--- src/rtl/digit_pkg.sv ---
// Shared definitions for the decimal digit path (emitter and accumulator).
package digit_pkg;

  localparam int DIGIT_W   = 4;
  localparam int DIGIT_MAX = 9;

  // Double-dabble correction: a nibble of 5 or more gets 3 added before the shift
  localparam logic [DIGIT_W-1:0] ADJ_THRESH = 4'd5;
  localparam logic [DIGIT_W-1:0] ADJ_ADD    = 4'd3;

  typedef enum logic [1:0] {
    IDLE,
    CONVERT,
    PREP,
    EMIT
  } emit_state_t;

endpackage

--- src/rtl/bcd_adjust_shift.sv ---
// One double-dabble step: add-3 correction on every BCD nibble, then shift in the binary MSB.
module bcd_adjust_shift
  import digit_pkg::*;
#(
  parameter int DIGITS = 5
) (
  input  logic [DIGITS*DIGIT_W-1:0] bcd_i,
  input  logic                      bin_msb_i,
  output logic [DIGITS*DIGIT_W-1:0] bcd_o
);

  localparam int BCD_W = DIGITS * DIGIT_W;

  logic [BCD_W-1:0] adj;

  always_comb begin
    adj = bcd_i;
    for (int i = 0; i < DIGITS; i++) begin
      if (bcd_i[i*DIGIT_W +: DIGIT_W] >= ADJ_THRESH)
        adj[i*DIGIT_W +: DIGIT_W] = bcd_i[i*DIGIT_W +: DIGIT_W] + ADJ_ADD;
    end
    bcd_o = (adj << 1) | BCD_W'(bin_msb_i);
  end

endmodule

--- src/rtl/digit_emitter.sv ---
// Binary-to-decimal digit emitter: double-dabble conversion, then one digit per
// valid/ready transfer, most significant first.
module digit_emitter
  import digit_pkg::*;
#(
  parameter int WIDTH          = 16,
  parameter int DIGITS         = 5,
  parameter int SUPPRESS_ZEROS = 1
) (
  input  logic               clock,
  input  logic               reset,
  input  logic               start,
  input  logic [WIDTH-1:0]   value,
  output logic               busy,
  output logic [DIGIT_W-1:0] digit,
  output logic               digit_valid,
  input  logic               digit_ready,
  output logic               digit_last
);

  localparam int BCD_W = DIGITS * DIGIT_W;
  localparam int CNT_W = $clog2(WIDTH + 1);
  localparam int IDX_W = (DIGITS > 1) ? $clog2(DIGITS) : 1;

  emit_state_t        state_q;
  logic [WIDTH-1:0]   bin_q;
  logic [BCD_W-1:0]   bcd_q;
  logic [BCD_W-1:0]   bcd_d;
  logic [CNT_W-1:0]   cnt_q;
  logic [IDX_W-1:0]   idx_q;
  logic [IDX_W-1:0]   idx_dn;
  logic [IDX_W-1:0]   msd_idx;
  logic               busy_q;
  logic [DIGIT_W-1:0] digit_q;
  logic               valid_q;
  logic               last_q;

  function automatic logic [DIGIT_W-1:0] digit_at(input logic [BCD_W-1:0] bcd,
                                                  input logic [IDX_W-1:0] i);
    return bcd[i*DIGIT_W +: DIGIT_W];
  endfunction

  bcd_adjust_shift #(.DIGITS(DIGITS)) u_step (
    .bcd_i     (bcd_q),
    .bin_msb_i (bin_q[WIDTH-1]),
    .bcd_o     (bcd_d)
  );

  assign idx_dn = idx_q - 1'b1;

  // Start index: the leading non-zero digit, or the full width when zeros are kept
  always_comb begin
    msd_idx = '0;
    if (SUPPRESS_ZEROS == 0) begin
      msd_idx = IDX_W'(DIGITS - 1);
    end else begin
      for (int i = 0; i < DIGITS; i++) begin
        if (bcd_q[i*DIGIT_W +: DIGIT_W] != '0) msd_idx = IDX_W'(i);
      end
    end
  end

  always_ff @(posedge clock or posedge reset) begin
    if (reset) begin
      state_q <= IDLE;
      bin_q   <= '0;
      bcd_q   <= '0;
      cnt_q   <= '0;
      idx_q   <= '0;
      busy_q  <= 1'b0;
      digit_q <= '0;
      valid_q <= 1'b0;
      last_q  <= 1'b0;
    end else begin
      case (state_q)
        IDLE: begin
          if (start) begin
            bin_q   <= value;
            bcd_q   <= '0;
            cnt_q   <= CNT_W'(WIDTH);
            busy_q  <= 1'b1;
            state_q <= CONVERT;
          end
        end
        CONVERT: begin
          bcd_q <= bcd_d;
          bin_q <= bin_q << 1;
          cnt_q <= cnt_q - 1'b1;
          if (cnt_q == CNT_W'(1)) state_q <= PREP;
        end
        PREP: begin
          idx_q   <= msd_idx;
          state_q <= EMIT;
        end
        EMIT: begin
          // First EMIT cycle only loads the output register; later cycles advance on transfer
          if (!valid_q) begin
            digit_q <= digit_at(bcd_q, idx_q);
            valid_q <= 1'b1;
            last_q  <= (idx_q == '0);
          end else if (digit_ready) begin
            if (last_q) begin
              digit_q <= '0;
              valid_q <= 1'b0;
              last_q  <= 1'b0;
              busy_q  <= 1'b0;
              state_q <= IDLE;
            end else begin
              idx_q   <= idx_dn;
              digit_q <= digit_at(bcd_q, idx_dn);
              last_q  <= (idx_q == IDX_W'(1));
            end
          end
        end
        default: state_q <= IDLE;
      endcase
    end
  end

  assign busy        = busy_q;
  assign digit       = digit_q;
  assign digit_valid = valid_q;
  assign digit_last  = last_q;

endmodule

--- config.mk ---
export PLATFORM = ihp-sg13g2
export DESIGN_NAME = digit_emitter
export DESIGN_NICKNAME = d
export VERILOG_FILES = /design/src/rtl/digit_pkg.sv /design/src/rtl/bcd_adjust_shift.sv /design/src/rtl/digit_emitter.sv
export SDC_FILE = /design/constraint.sdc
export NUM_CORES = 1
export LEC_CHECK = 0
export ABC_AREA = 1
export BUFFER_PORTS_ARGS = -buffer_cell sg13g2_buf_2
export CAP_MARGIN = 20
export CORE_MARGIN = 25
export CORE_UTILIZATION = 36
export CTS_BUF_LIST = sg13g2_buf_2
export CTS_CLUSTER_SIZE = 6
export DETAILED_ROUTE_END_ITERATION = 6
export HOLD_SLACK_MARGIN = 0.03
export REMOVE_ABC_BUFFERS = 1
export SLEW_MARGIN = 20
export SYNTH_ARGS = -nofsm -noshare
export SYNTH_HDL_FRONTEND = slang
export SYNTH_HIERARCHICAL = 1
export SYNTH_SLANG_ARGS = --single-unit
--- constraint.sdc ---
create_clock -name clock -period 1.9 [get_ports clock]
set_clock_uncertainty 0.05 [all_clocks]
set_input_delay 0.38 -clock clock [delete_from_list [all_inputs] [get_ports clock]]
set_output_delay 0.38 -clock clock [all_outputs]
set_load 0.03 [all_outputs]
# Word level (Yosys, flattened, before mapping)
# Cells that the tools add are included.
# Widths: inputs -> output; s select.
[totals]
register_bits = 53
output_inout_bits = 7
elab_cells = 89
inputBits = 20
[op_classes]
n_lt_le_gt_ge = 5
bitwise = 1
reduce_logical = 14
muxes = 39
addsub = 7
n_eq_ne = 12
n_shift = 2
[op_table]
columns = ["operator", "n"]
rows = [
  ["$pmux 20 s2", 1],
  ["$shiftx 20x6->4", 2],
  ["$pmux 16 s2", 1],
  ["$mux 4", 7],
  ["$ge 4x3->1 const B", 5],
  ["$mux 20", 1],
  ["$or 20x1->20", 1],
  ["$mux 3", 6],
  ["$add 4x2->4 const B", 4],
  ["$mux 16", 1],
  ["$reduce_bool 4->1", 4],
  ["$ne 2x2->1 const B", 7],
  ["$mux 2", 6],
  ["$mux 1", 11],
  ["$pmux 5 s2", 1],
  ["$reduce_and 5->1", 2],
  ["$pmux 2 s4", 1],
  ["$pmux 3 s2", 1],
  ["$reduce_bool 2->1", 3],
  ["$eq 5x1->1 const B", 1],
  ["$mux 5", 1],
  ["$sub 5x1->5 const B", 1],
  ["$eq 2x2->1 const B", 2],
  ["$reduce_and 2->1", 2],
  ["8 further kinds", 8],
]

# Longest topological paths before layout
# Gate-level depths: netlist (run 1).
[logic_depth]
word_depth = 6
mapped_depth = 9
depth_no_buf = 9

# Hierarchy
# The synthesis (run 1) kept the hierarchy.
[by_module_without_submodules]
columns = ["mod", "instances", "area_per_inst_um2", "seq_area_each_um2", "cells_each"]
rows = [
  ["digit_emitter", 1, 5161.9, 2596.4, 370],
  ["bcd_adjust_shift", 1, 664.1, 0.0, 70],
]

# Least setup slack after synthesis (run 1)
# OpenSTA, ideal clock, no wires.
[synth_path]
kind = "input to register"
start = "in digit_ready"
end = "reg idx_q[2]"
t_required_ps = 1723
setup_slack_ps = 906
path_stages = 6
arrival_time_ps = 817
cell_sequence = "nand2_1 > o21ai_1 > nand2_1 > nor2_1 > o21ai_1 > o21ai_1"
[synth_via]
elab_chain_cells = 2
[synth_rtl]
columns = ["item", "line_no", "text"]
rows = [
  ["from (decl)", "digit_emitter.sv:17", "input logic digit_ready,"],
  ["$ne 2x2->1 (no source line)", "n/a", ""],
  ["$reduce_and 4->1 (no source line)", "n/a", ""],
  ["to (signal assigned)", "digit_emitter.sv:92", "idx_q <= msd_idx;"],
  ["to (signal assigned)", "digit_emitter.sv:109", "idx_q <= idx_dn;"],
  ["to (decl)", "digit_emitter.sv:30", "logic [IDX_W-1:0] idx_q;"],
]
# No other way between the ends.
# A chain may end at the register's enable or synchronous reset.

# Worst setup path after layout (run 1)
[layout_path]
start = "reg state_q[0]"
end = "reg bin_q[5]"
[layout_via]
elab_chain_cells = 3
elab_cells_between_ends = 6
classes_between = "eq/ne: 2; mux: 1; reduce/logical: 3"
[layout_rtl]
columns = ["item", "line_no", "text"]
rows = [
  ["from (decl)", "digit_emitter.sv:25", "emit_state_t state_q;"],
  ["from (signal assigned)", "digit_emitter.sv:65", "state_q <= IDLE;"],
  ["from (signal assigned)", "digit_emitter.sv:82", "state_q <= CONVERT;"],
  ["from (signal assigned)", "digit_emitter.sv:89", "if (cnt_q == CNT_W'(1)) state_q <= PREP;"],
  ["$eq 2x1->1 / $logic_not 2->1 (equally long branches)", "digit_emitter.sv:75", "case (state_q)"],
  ["$reduce_bool 2->1 (no source line) / $ne 2x2->1 (equally long branches)", "n/a", ""],
  ["$reduce_and 2->1 (no source line)", "n/a", ""],
  ["to (signal assigned)", "digit_emitter.sv:78", "bin_q <= value;"],
  ["to (signal assigned)", "digit_emitter.sv:87", "bin_q <= bin_q << 1;"],
  ["to (decl)", "digit_emitter.sv:26", "logic [WIDTH-1:0] bin_q;"],
]
# Several ways; a longest one is shown, not always the timed one.

==> results_dict.tcl, run 1 <==
set metrics [dict create \
    yosysWarnings 4 \
    netlist_top_cells_area "dfrbpq_1 (45%), nand2_1 (9.7%), o21ai_1 (9.7%), inv_1 (5.2%), nor2_1 (4.9%)" \
    cp_slowest_cell "dfrbpq_1" \
    worst_pin_slew_ns 0.291 \
    grt_pass1_vias 2880 \
    dp_hpwl_mm 8.15 \
    cts_resized 0 \
    holdWs_ns 0.217 \
    start_util_pct 36.9 \
    finalSetupViolations 0 \
    drv_cap 0 \
    n_fill_cell 1065 \
    die_y_um 177 \
    clock_sinks 53 \
    insertion_delay_ns 0.28 \
    drt_iter0_markers 69 \
    drv_fanout 0 \
    final_util_pct 39.1 \
    ys_types 23 \
    setup_slack_ns 0.602 \
    synth_seq_cells 53 \
    drt-pass1-iter-count 4 \
    grt_pass1_wl_mm 17.1 \
    gp_congestion 0.498 \
    syn_to_final_growth_pct 6.20 \
    cts_buffer_depth 2 \
    antenna_cells 0 \
    ys_seq_area_share_pct 44.6 \
    status "finished clean" \
    max_freq_mhz 770 \
    grt_max_degree 9 \
    criticalPathCategory "reg -> reg" \
    h-tree-depth 3 \
    tns_ns 0 \
    drc_errors 0 \
    drt-total-wl_mm 10.4 \
    cts_tree "done" \
    finalCriticalPeriod_ns 1.30 \
    dieArea_sq_um 31400 \
    crit_buf_inv 3 \
    grt_antenna_before_repair 0 \
    core_sq_um 15800 \
    routedWlPerCell_um 21.2 \
    postSynthAreaPerCell_sq_um 13.2 \
    nWellTaps 0 \
    endpoint_kind "flip-flop" \
    final_common_cell "nand2_1" \
    drv_slew 0 \
    path_common_cell "buf_1" \
    critPathRequiredTime_ns 2.02 \
    final_area_sq_um 6190 \
    vdd_drop_max_mv 7.54 \
    path_clk_slew_ns 0.08 \
    rsz0062_at_grt "false" \
    track_usage_pct 4.66 \
    critPathMaxFanout 8 \
    cts_setup_buffers 0 \
    overflow 0 \
    layout.nets 509 \
    p_per_area_nw_per_um2 753 \
    hold_violations 0 \
    viasPerCell 5.73 \
    placed_cell_area_sq_um 6090 \
    max-slew-margin-rel_pct 88.4 \
    yosysTopAreaCell "dfrbpq_1" \
    crit_arrival_ns 1.41 \
    worstHoldPathType "in -> reg" \
    period_share_pct 68.3 \
    dp.cells 478 \
    holdBufCountCts 0 \
    clockRootBuffer "buf_2" \
    synthCells 440 \
    synth_top_area_share_pct 44.6 \
    place_ws_ns 0.595 \
    antenna_left 0 \
    power_mw 4.66 \
    power_leakage_nw 616 \
    num_vias 2809 \
    portBuffers 26 \
    io_pins 27 \
    crit_family "buffers and inverters" \
    die_w_um 177 \
    slowest_delay_ns 0.28 \
    final_cell_mix "nand2_1 (78), o21ai_1 (62), inv_1 (59)" \
    stdcell_count 490 \
    crit_chain "inv_1 > nor2_1 > buf_1 > buf_1 > nand2_1 > o21ai_1 > a21oi_1" \
    cts_buffers 9 \
    drive_gt1_share_pct 14.1 \
    netlist_area_sq_um 5830 \
    worst_setup_path_start_kind "flip-flop" \
    row_count 33 \
]
-- power by group --
| part | internal, mW | switching [mW] |
|---|---|---|
| sequential | 2.18 | 0.261 |
| combinational | 0.676 | 1.20 |
| clock | 0.0995 | 0.246 |
| total | 2.95 | 1.71 |
-- worst min-delay path: cells and delay by family --
family / cells / cell delay, ns
buffers and inverters: 1 / 0.06
AND/OR/NAND/NOR: 1 / 0.03
AO/OA/AOI/OAI: 1 / 0.04
-- final timing paths --
path | end | from | depth (start not counted) | slack [ns]
min in group asynchronous | bin_q[7] | reset | 2 | 0.42
min | bin_q[0] | value[0] | 3 | 0.22
max in group asynchronous | digit[2] | reset | 4 | 0.95
max reg2reg | bin_q[5] | state_q[0] | 7 | 0.60
min reg2reg | bcd_q[0] | bin_q[15] | 2 | 0.26
max | bin_q[5] | state_q[0] | 7 | 0.60
-- synthesized netlist by cell type --
library cell	n
nor3_1	8
nand3b_1	1
inv_2	8
nand2_2	17
nand3_1	30
nor2_1	39
dfrbpq_1	53
buf_1	2
nand2_1	78
nor4_1	2
nand2b_1	15
nand4_1	1
a22oi_1	1
buf_4	2
o21ai_1	62
a21oi_1	27
inv_1	56
buf_8	2
buf_2	10
xnor2_1	11
nor2_2	1
inv_4	5
nor2b_1	9
-- layer usage --
metal | GRT usage (%) | wire, um | vias to the layer above
Metal4 | 0 | 187 | 0
Metal1 | - | - | 1535
Metal3 | 8.01 | 4760 | 50
Metal2 | 10.9 | 5420 | 1224
Metal5 | 0 | 0 | -
-- registers in the layout (all words and copies together), names as in the netlist --
name         cells
digit_last       1
bcd_q           20
state_q          2
busy             1
digit            4
digit_valid      1
idx_q            3
bin_q           16
cnt_q            5
-- kinds of logic after synthesis --
logic type,share of synthesized area [%]
buf+inv,10.3
simple gates,28.4
xor+xnor,2.74
flops,44.6
compound gates,14.0
-- final cells by class --
cell class | instances | area (sq um) | area share, %
repair buffers | 54 | 445 | 7.18
multi-input cells | 302 | 2630 | 42.5
flip-flops and latches | 53 | 2600 | 42.0
clock inverters | 3 | 16.3 | 0.264
inverters | 69 | 417 | 6.74
clock buffers | 9 | 81.6 | 1.32
(Power assumes the default switching activity.)
==> run 2: changes to the inputs <==
Clock period 1.9 ns to 1.1 ns, I/O delays scaled along.
==> results_dict.tcl, run 2 (synthesis gave the netlist of run 1 again) <==
set metrics [dict create \
    status "finished clean" \
    routedWlPerCell_um 20.6 \
    r2r-start "idx_q[1]" \
    layout.nets 524 \
    metal3_usage_pct 7.71 \
    whs_path_depth 3 \
    cts_tree "done" \
    io_pins 27 \
    worstReg2RegEnd "digit[0]" \
    period_share_pct 91.2 \
    gp_congestion 0.492 \
    drt-pass1-iter-count 4 \
    grt_pass1_wl_mm 16.9 \
    insertion_delay_ns 0.28 \
    top_register "bcd_q" \
    drive_gt1_share_pct 18.0 \
    pwr-share-comb_pct 43.0 \
    reg2regPathDepth 7 \
    start_util_pct 36.9 \
    cts_buffer_depth 2 \
    core_sq_um 15800 \
    clockPowerShare_pct 6.9 \
    final_util_pct 40.8 \
    criticalPathCategory "reg -> reg" \
    reg2reg_slack_ns 0.1 \
    track_usage_pct 4.60 \
    crit_arrival_ns 1.10 \
    use_metal4_pct 0 \
    vdd_drop_max_mv 13.0 \
    switching_share_pct 35.6 \
    nWellTaps 0 \
    endpoint_kind "flip-flop" \
    overflow 0 \
    p_per_area_nw_per_um2 1300 \
    hold_violations 0 \
    cts_buffers 9 \
    grt_antenna_before_repair 0 \
    n_fill_cell 1035 \
    grt_pass1_vias 2873 \
    syn_to_final_growth_pct 10.8 \
    die_w_um 177 \
    metal2_usage_pct 11.0 \
    row_count 33 \
    dieArea_sq_um 31400 \
    min_to "state_q[0]" \
    p_switching_mw 2.99 \
    die_y_um 177 \
    final_common_cell "nand2_1" \
    finalSetupViolations 0 \
    dp_hpwl_mm 8.24 \
    portBuffers 26 \
    antenna_left 0 \
    h-tree-depth 3 \
    antenna_cells 0 \
    cp-startpoint "idx_q[1]" \
    largest_reg_flops 20 \
    drv_cap 0 \
    worst_setup_path_start_kind "flip-flop" \
    num_vias 2874 \
    drv_slew 0 \
    max-slew-margin-rel_pct 90.5 \
    clockRootBuffer "buf_2" \
    path_clk_slew_ns 0.08 \
    max_freq_mhz 996 \
    drc_errors 0 \
    hold_start "start" \
    worstHoldPathType "in -> reg" \
    critPathMaxFanout 7 \
    dp.cells 488 \
    rsz0062_at_grt "false" \
    drv_fanout 0 \
    finalCriticalPeriod_ns 1.00 \
    critPathRequiredTime_ns 1.20 \
    p_int_mw 5.39 \
    final_cell_mix "nand2_1 (78), o21ai_1 (62), inv_1 (58)" \
    drt_iter0_markers 88 \
    stdcell_count 505 \
    viasPerCell 5.69 \
    grt_max_degree 9 \
    clock_sinks 53 \
    drt-total-wl_mm 10.4 \
    worst_pin_slew_ns 0.239 \
    reg.largest.list "bcd_q: 20 flops, bin_q: 16 flops, cnt_q: 5 flops" \
    pwr-share-seq_pct 50.1 \
    power_leakage_nw 607 \
    grt.busiest_layer "Metal2" \
]
==> run 2: worst max path at each step <==
| stage | endpoint | slack, ns | cells past startpoint |
|---|---|---|---|
| floorplan | bin_q[10] | -0.87 | 6 |
| global placement | bin_q[5] | 0.06 | 7 |
| detailed placement | bin_q[1] | -0.009 | 7 |
| CTS | digit_last | 0.006 | 6 |
| global route | digit[3] | 0.008 | 8 |
| finish | digit[0] | 0.1 | 7 |
==> run 2: critical path, stage by stage, from the launching register on <==
cell	delay [ns]
dfrbpq_1	0.27
nand2_1	0.14
inv_1	0.09
nand2_1	0.06
nor2b_1	0.08
nor2_1	0.07
nor2_1	0.05
a21oi_1	0.07
==> run 2: power by group through the flow <==
stage	clock network, mW	logic, mW	registers (mW)
2_1_floorplan	0	2.26	4.29
3_3_place_gp	0	3.47	4.23
3_5_place_dp	0	3.55	4.25
4_1_cts	0.603	3.57	4.19
5_1_grt	0.683	4.06	4.27
6_report	0.580	3.60	4.20
==> run 2: per-layer routing <==
layer / wire, um / part of all wire, %
Metal2: 5420 / 52
Metal3: 4740 / 46
Metal4: 242 / 2.3
Metal5: 0 / 0
==> run 2: final cells by class <==
type	count	area [sq um]	area share [%]
Inverter	69	419	6.49
Clock buffer	9	81.6	1.26
Sequential cell	53	2600	40.3
Clock inverter	3	16.3	0.253
Multi-Input combinational cell	302	2640	40.9
Timing Repair Buffer	69	699	10.8
==> run 2: through the flow <==
stage          hold slack (ns)  setup slack (ns)  total power [mW]  cell area (sq um)  TNS, ns
2_1_floorplan            0.219            -0.873              6.54               5640   -39.33
3_3_place_gp             0.236            0.0564              7.70               6290        0
3_5_place_dp             0.244          -0.00870              7.79               6290  -0.0201
4_1_cts                 0.0444           0.00604              8.36               6390        0
5_1_grt                 0.0699           0.00846              9.02               6460        0
6_report                 0.112            0.0965              8.38               6460        0
==> run 2: what timing repair did <==
action	in CTS	in global routing
setup buffers	0	4
endpoints found under the hold margin	0	1
pin swaps	0	1
resized for setup	1	7
hold buffers	0	1
endpoints found under the setup margin	5	36
==> run 3: changes to the inputs <==
Settings changed: SYNTH_HIERARCHICAL 1 to default.
Clock period 1.1 ns to 1.01 ns, I/O delays scaled along.
==> results_dict.tcl, run 3 <==
set metrics [dict create \
    grt_pass1_wl_mm 18.4 \
    track_usage_pct 5.07 \
    clock_sinks 53 \
    start_util_pct 36.8 \
    ys_seq_area_share_pct 44.8 \
    vdd_drop_max_mv 27.0 \
    netlist_area_sq_um 5790 \
    core_sq_um 15700 \
    drc_errors 0 \
    io_pins 27 \
    die_y_um 177 \
    h-tree-depth 3 \
    synthCells 438 \
    synthTopCellsByCount "nand2_1 (102), nor2_1 (65), o21ai_1 (55)" \
    final_util_pct 44.7 \
    dp_hpwl_mm 9.00 \
    cts_buffers 9 \
    path_clk_slew_ns 0.08 \
    drv_fanout 0 \
    max-slew-margin-rel_pct 91.3 \
    layout.nets 552 \
    finalSetupViolations 0 \
    insertion_delay_ns 0.27 \
    power_mw 10.2 \
    rsz0062_at_grt "true" \
    drt-pass1-iter-count 4 \
    drv_cap 0 \
    drt_iter0_markers 207 \
    synth_top_area_share_pct 44.8 \
    critPathRequiredTime_ns 1.12 \
    postSynthAreaPerCell_sq_um 13.2 \
    routedWlPerCell_um 21.8 \
    num_vias 3013 \
    top_register "bcd_q" \
    max_freq_mhz 1000 \
    viasPerCell 5.65 \
    synth_seq_cells 53 \
    reg.largest.list "bcd_q: 20 flops, bin_q: 16 flops, cnt_q: 5 flops" \
    antenna_cells 0 \
    p_per_area_nw_per_um2 1450 \
    stdcell_count 533 \
    grt_max_degree 9 \
    r2r-start "idx_q[0]" \
    netlist_top_cells_area "dfrbpq_1 (45%), nand2_1 (13%), o21ai_1 (8.6%), nor2_1 (8.1%), nand3_1 (4.5%)" \
    grt_pass1_vias 3030 \
    tns_ns 0 \
    hold_violations 0 \
    wl_metal3_mm 5.10 \
    criticalPathCategory "reg -> reg" \
    holdWs_ns 0.0990 \
    yosysMostFrequentCell "nand2_1" \
    cts_buffer_depth 2 \
    nWellTaps 0 \
    worst_setup_path_start_kind "flip-flop" \
    worst_pin_slew_ns 0.217 \
    dr_wl_metal4_um 350 \
    endpoint_kind "flip-flop" \
    power_leakage_nw 578 \
    drive_gt1_share_pct 24.4 \
    crit_arrival_ns 1.11 \
    final_common_cell "nand2_1" \
    clockRootBuffer "buf_2" \
    antenna_left 0 \
    status "finished clean" \
    die_w_um 177 \
    reg2reg_slack_ns 0.01 \
    wl_metal2_mm 6.18 \
    dp.cells 498 \
    cts_tree "done" \
    n_fill_cell 1006 \
    final_cell_mix "nand2_1 (91), o21ai_1 (55), nor2_1 (49)" \
    hold_start "value[5]" \
    synth_ff_type "dfrbpq_1" \
    finalCriticalPeriod_ns 0.999 \
    drv_slew 0 \
    critPathMaxFanout 6 \
    worstHoldPathType "in -> reg" \
    grt_antenna_before_repair 0 \
    largest_reg_flops 20 \
    row_count 33 \
    cp-startpoint "idx_q[0]" \
    dieArea_sq_um 31300 \
    yosysTopAreaCell "dfrbpq_1" \
    ys_types 24 \
    gp_congestion 0.482 \
    syn_to_final_growth_pct 21.5 \
    drt-total-wl_mm 11.6 \
    period_share_pct 98.9 \
    portBuffers 26 \
    yosysWarnings 1 \
    overflow 0 \
]
==> run 3: cell types whose count changed in the layout (fill, tap and decap cells not counted), sizes merged, moves of 2 or more <==
| cell | delta |
|---|---|
| buf | +30 |
| a21oi | +2 |
| nand2b | +6 |
| nor2 | +29 |
| nand2 | +10 |
| nor2b | -3 |
| nor4 | -2 |
| o21ai | -7 |
| inv | -24 |
| xnor2 | -9 |
| nor3 | -4 |
==> run 3: critical path, cell delays in order (launching register included) <==
cell and delay, ns:
dfrbpq_2 0.25, nor2_2 0.14, buf_1 0.11, nand2_1 0.06, nand3_1 0.09, nor2_2 0.04
nor2_1 0.08, a21oi_2 0.06
==> run 3: cell type report <==
class	count	area, sq um	share of cell area, %
multi-input combinational	324	2800	39.8
sequential	53	2610	37.2
timing repair buffer	99	1240	17.7
inverter	45	278	3.95
clock buffer	9	81.6	1.16
clock inverter	3	16.3	0.232
==> run 3: power by group <==
| group | total [mW] | internal [mW] | switching [mW] |
|---|---|---|---|
| sequential | 4.59 | 4.13 | 0.462 |
| combinational | 4.97 | 2.31 | 2.66 |
| clock | 0.649 | 0.187 | 0.461 |
==> run 3: cell families (layout without fill, tap and decap cells) <==
logic type | after synthesis | in the layout | share of synthesized area, %
compound gates | 85 | 85 | 13.7
buf+inv | 61 | 156 | 8.59
flops | 53 | 53 | 44.8
simple gates | 237 | 237 | 32.4
xor+xnor | 2 | 2 | 0.501
==> run 3: final timing paths <==
kind / to / cells after the start
max: digit[0] / 7
max reg2reg: digit[0] / 7
min in group asynchronous: bin_q[1] / 2
max in group asynchronous: bin_q[7] / 4
min reg2reg: bcd_q[0] / 2
min: bin_q[5] / 3
==> run 3: repair_timing <==
item,CTS,global route
pin swaps,0,20
cloned,0,0
hold buffers,0,1
setup endpoints to repair,30,49
hold endpoints to repair,0,1
resized for setup,8,74
setup buffers,1,21
==> run 3: per-stage QoR <==
step           setup slack, ns  area (sq um)
5_1_grt                -0.0462          7030
6_report                0.0106          7030
4_1_cts                0.00140          6500
3_3_place_gp           -0.0693          6360
3_5_place_dp           -0.0760          6360
2_1_floorplan           -0.886          5550
==> run 3: layer usage <==
| layer | vias up | share of wire [%] | track usage (%) |
|---|---|---|---|
| Metal4 | 0 | 3.0 | 0 |
| Metal1 | 1623 | - | - |
| Metal3 | 60 | 44 | 8.42 |
| Metal5 | - | 0 | 0 |
| Metal2 | 1330 | 53 | 12.3 |
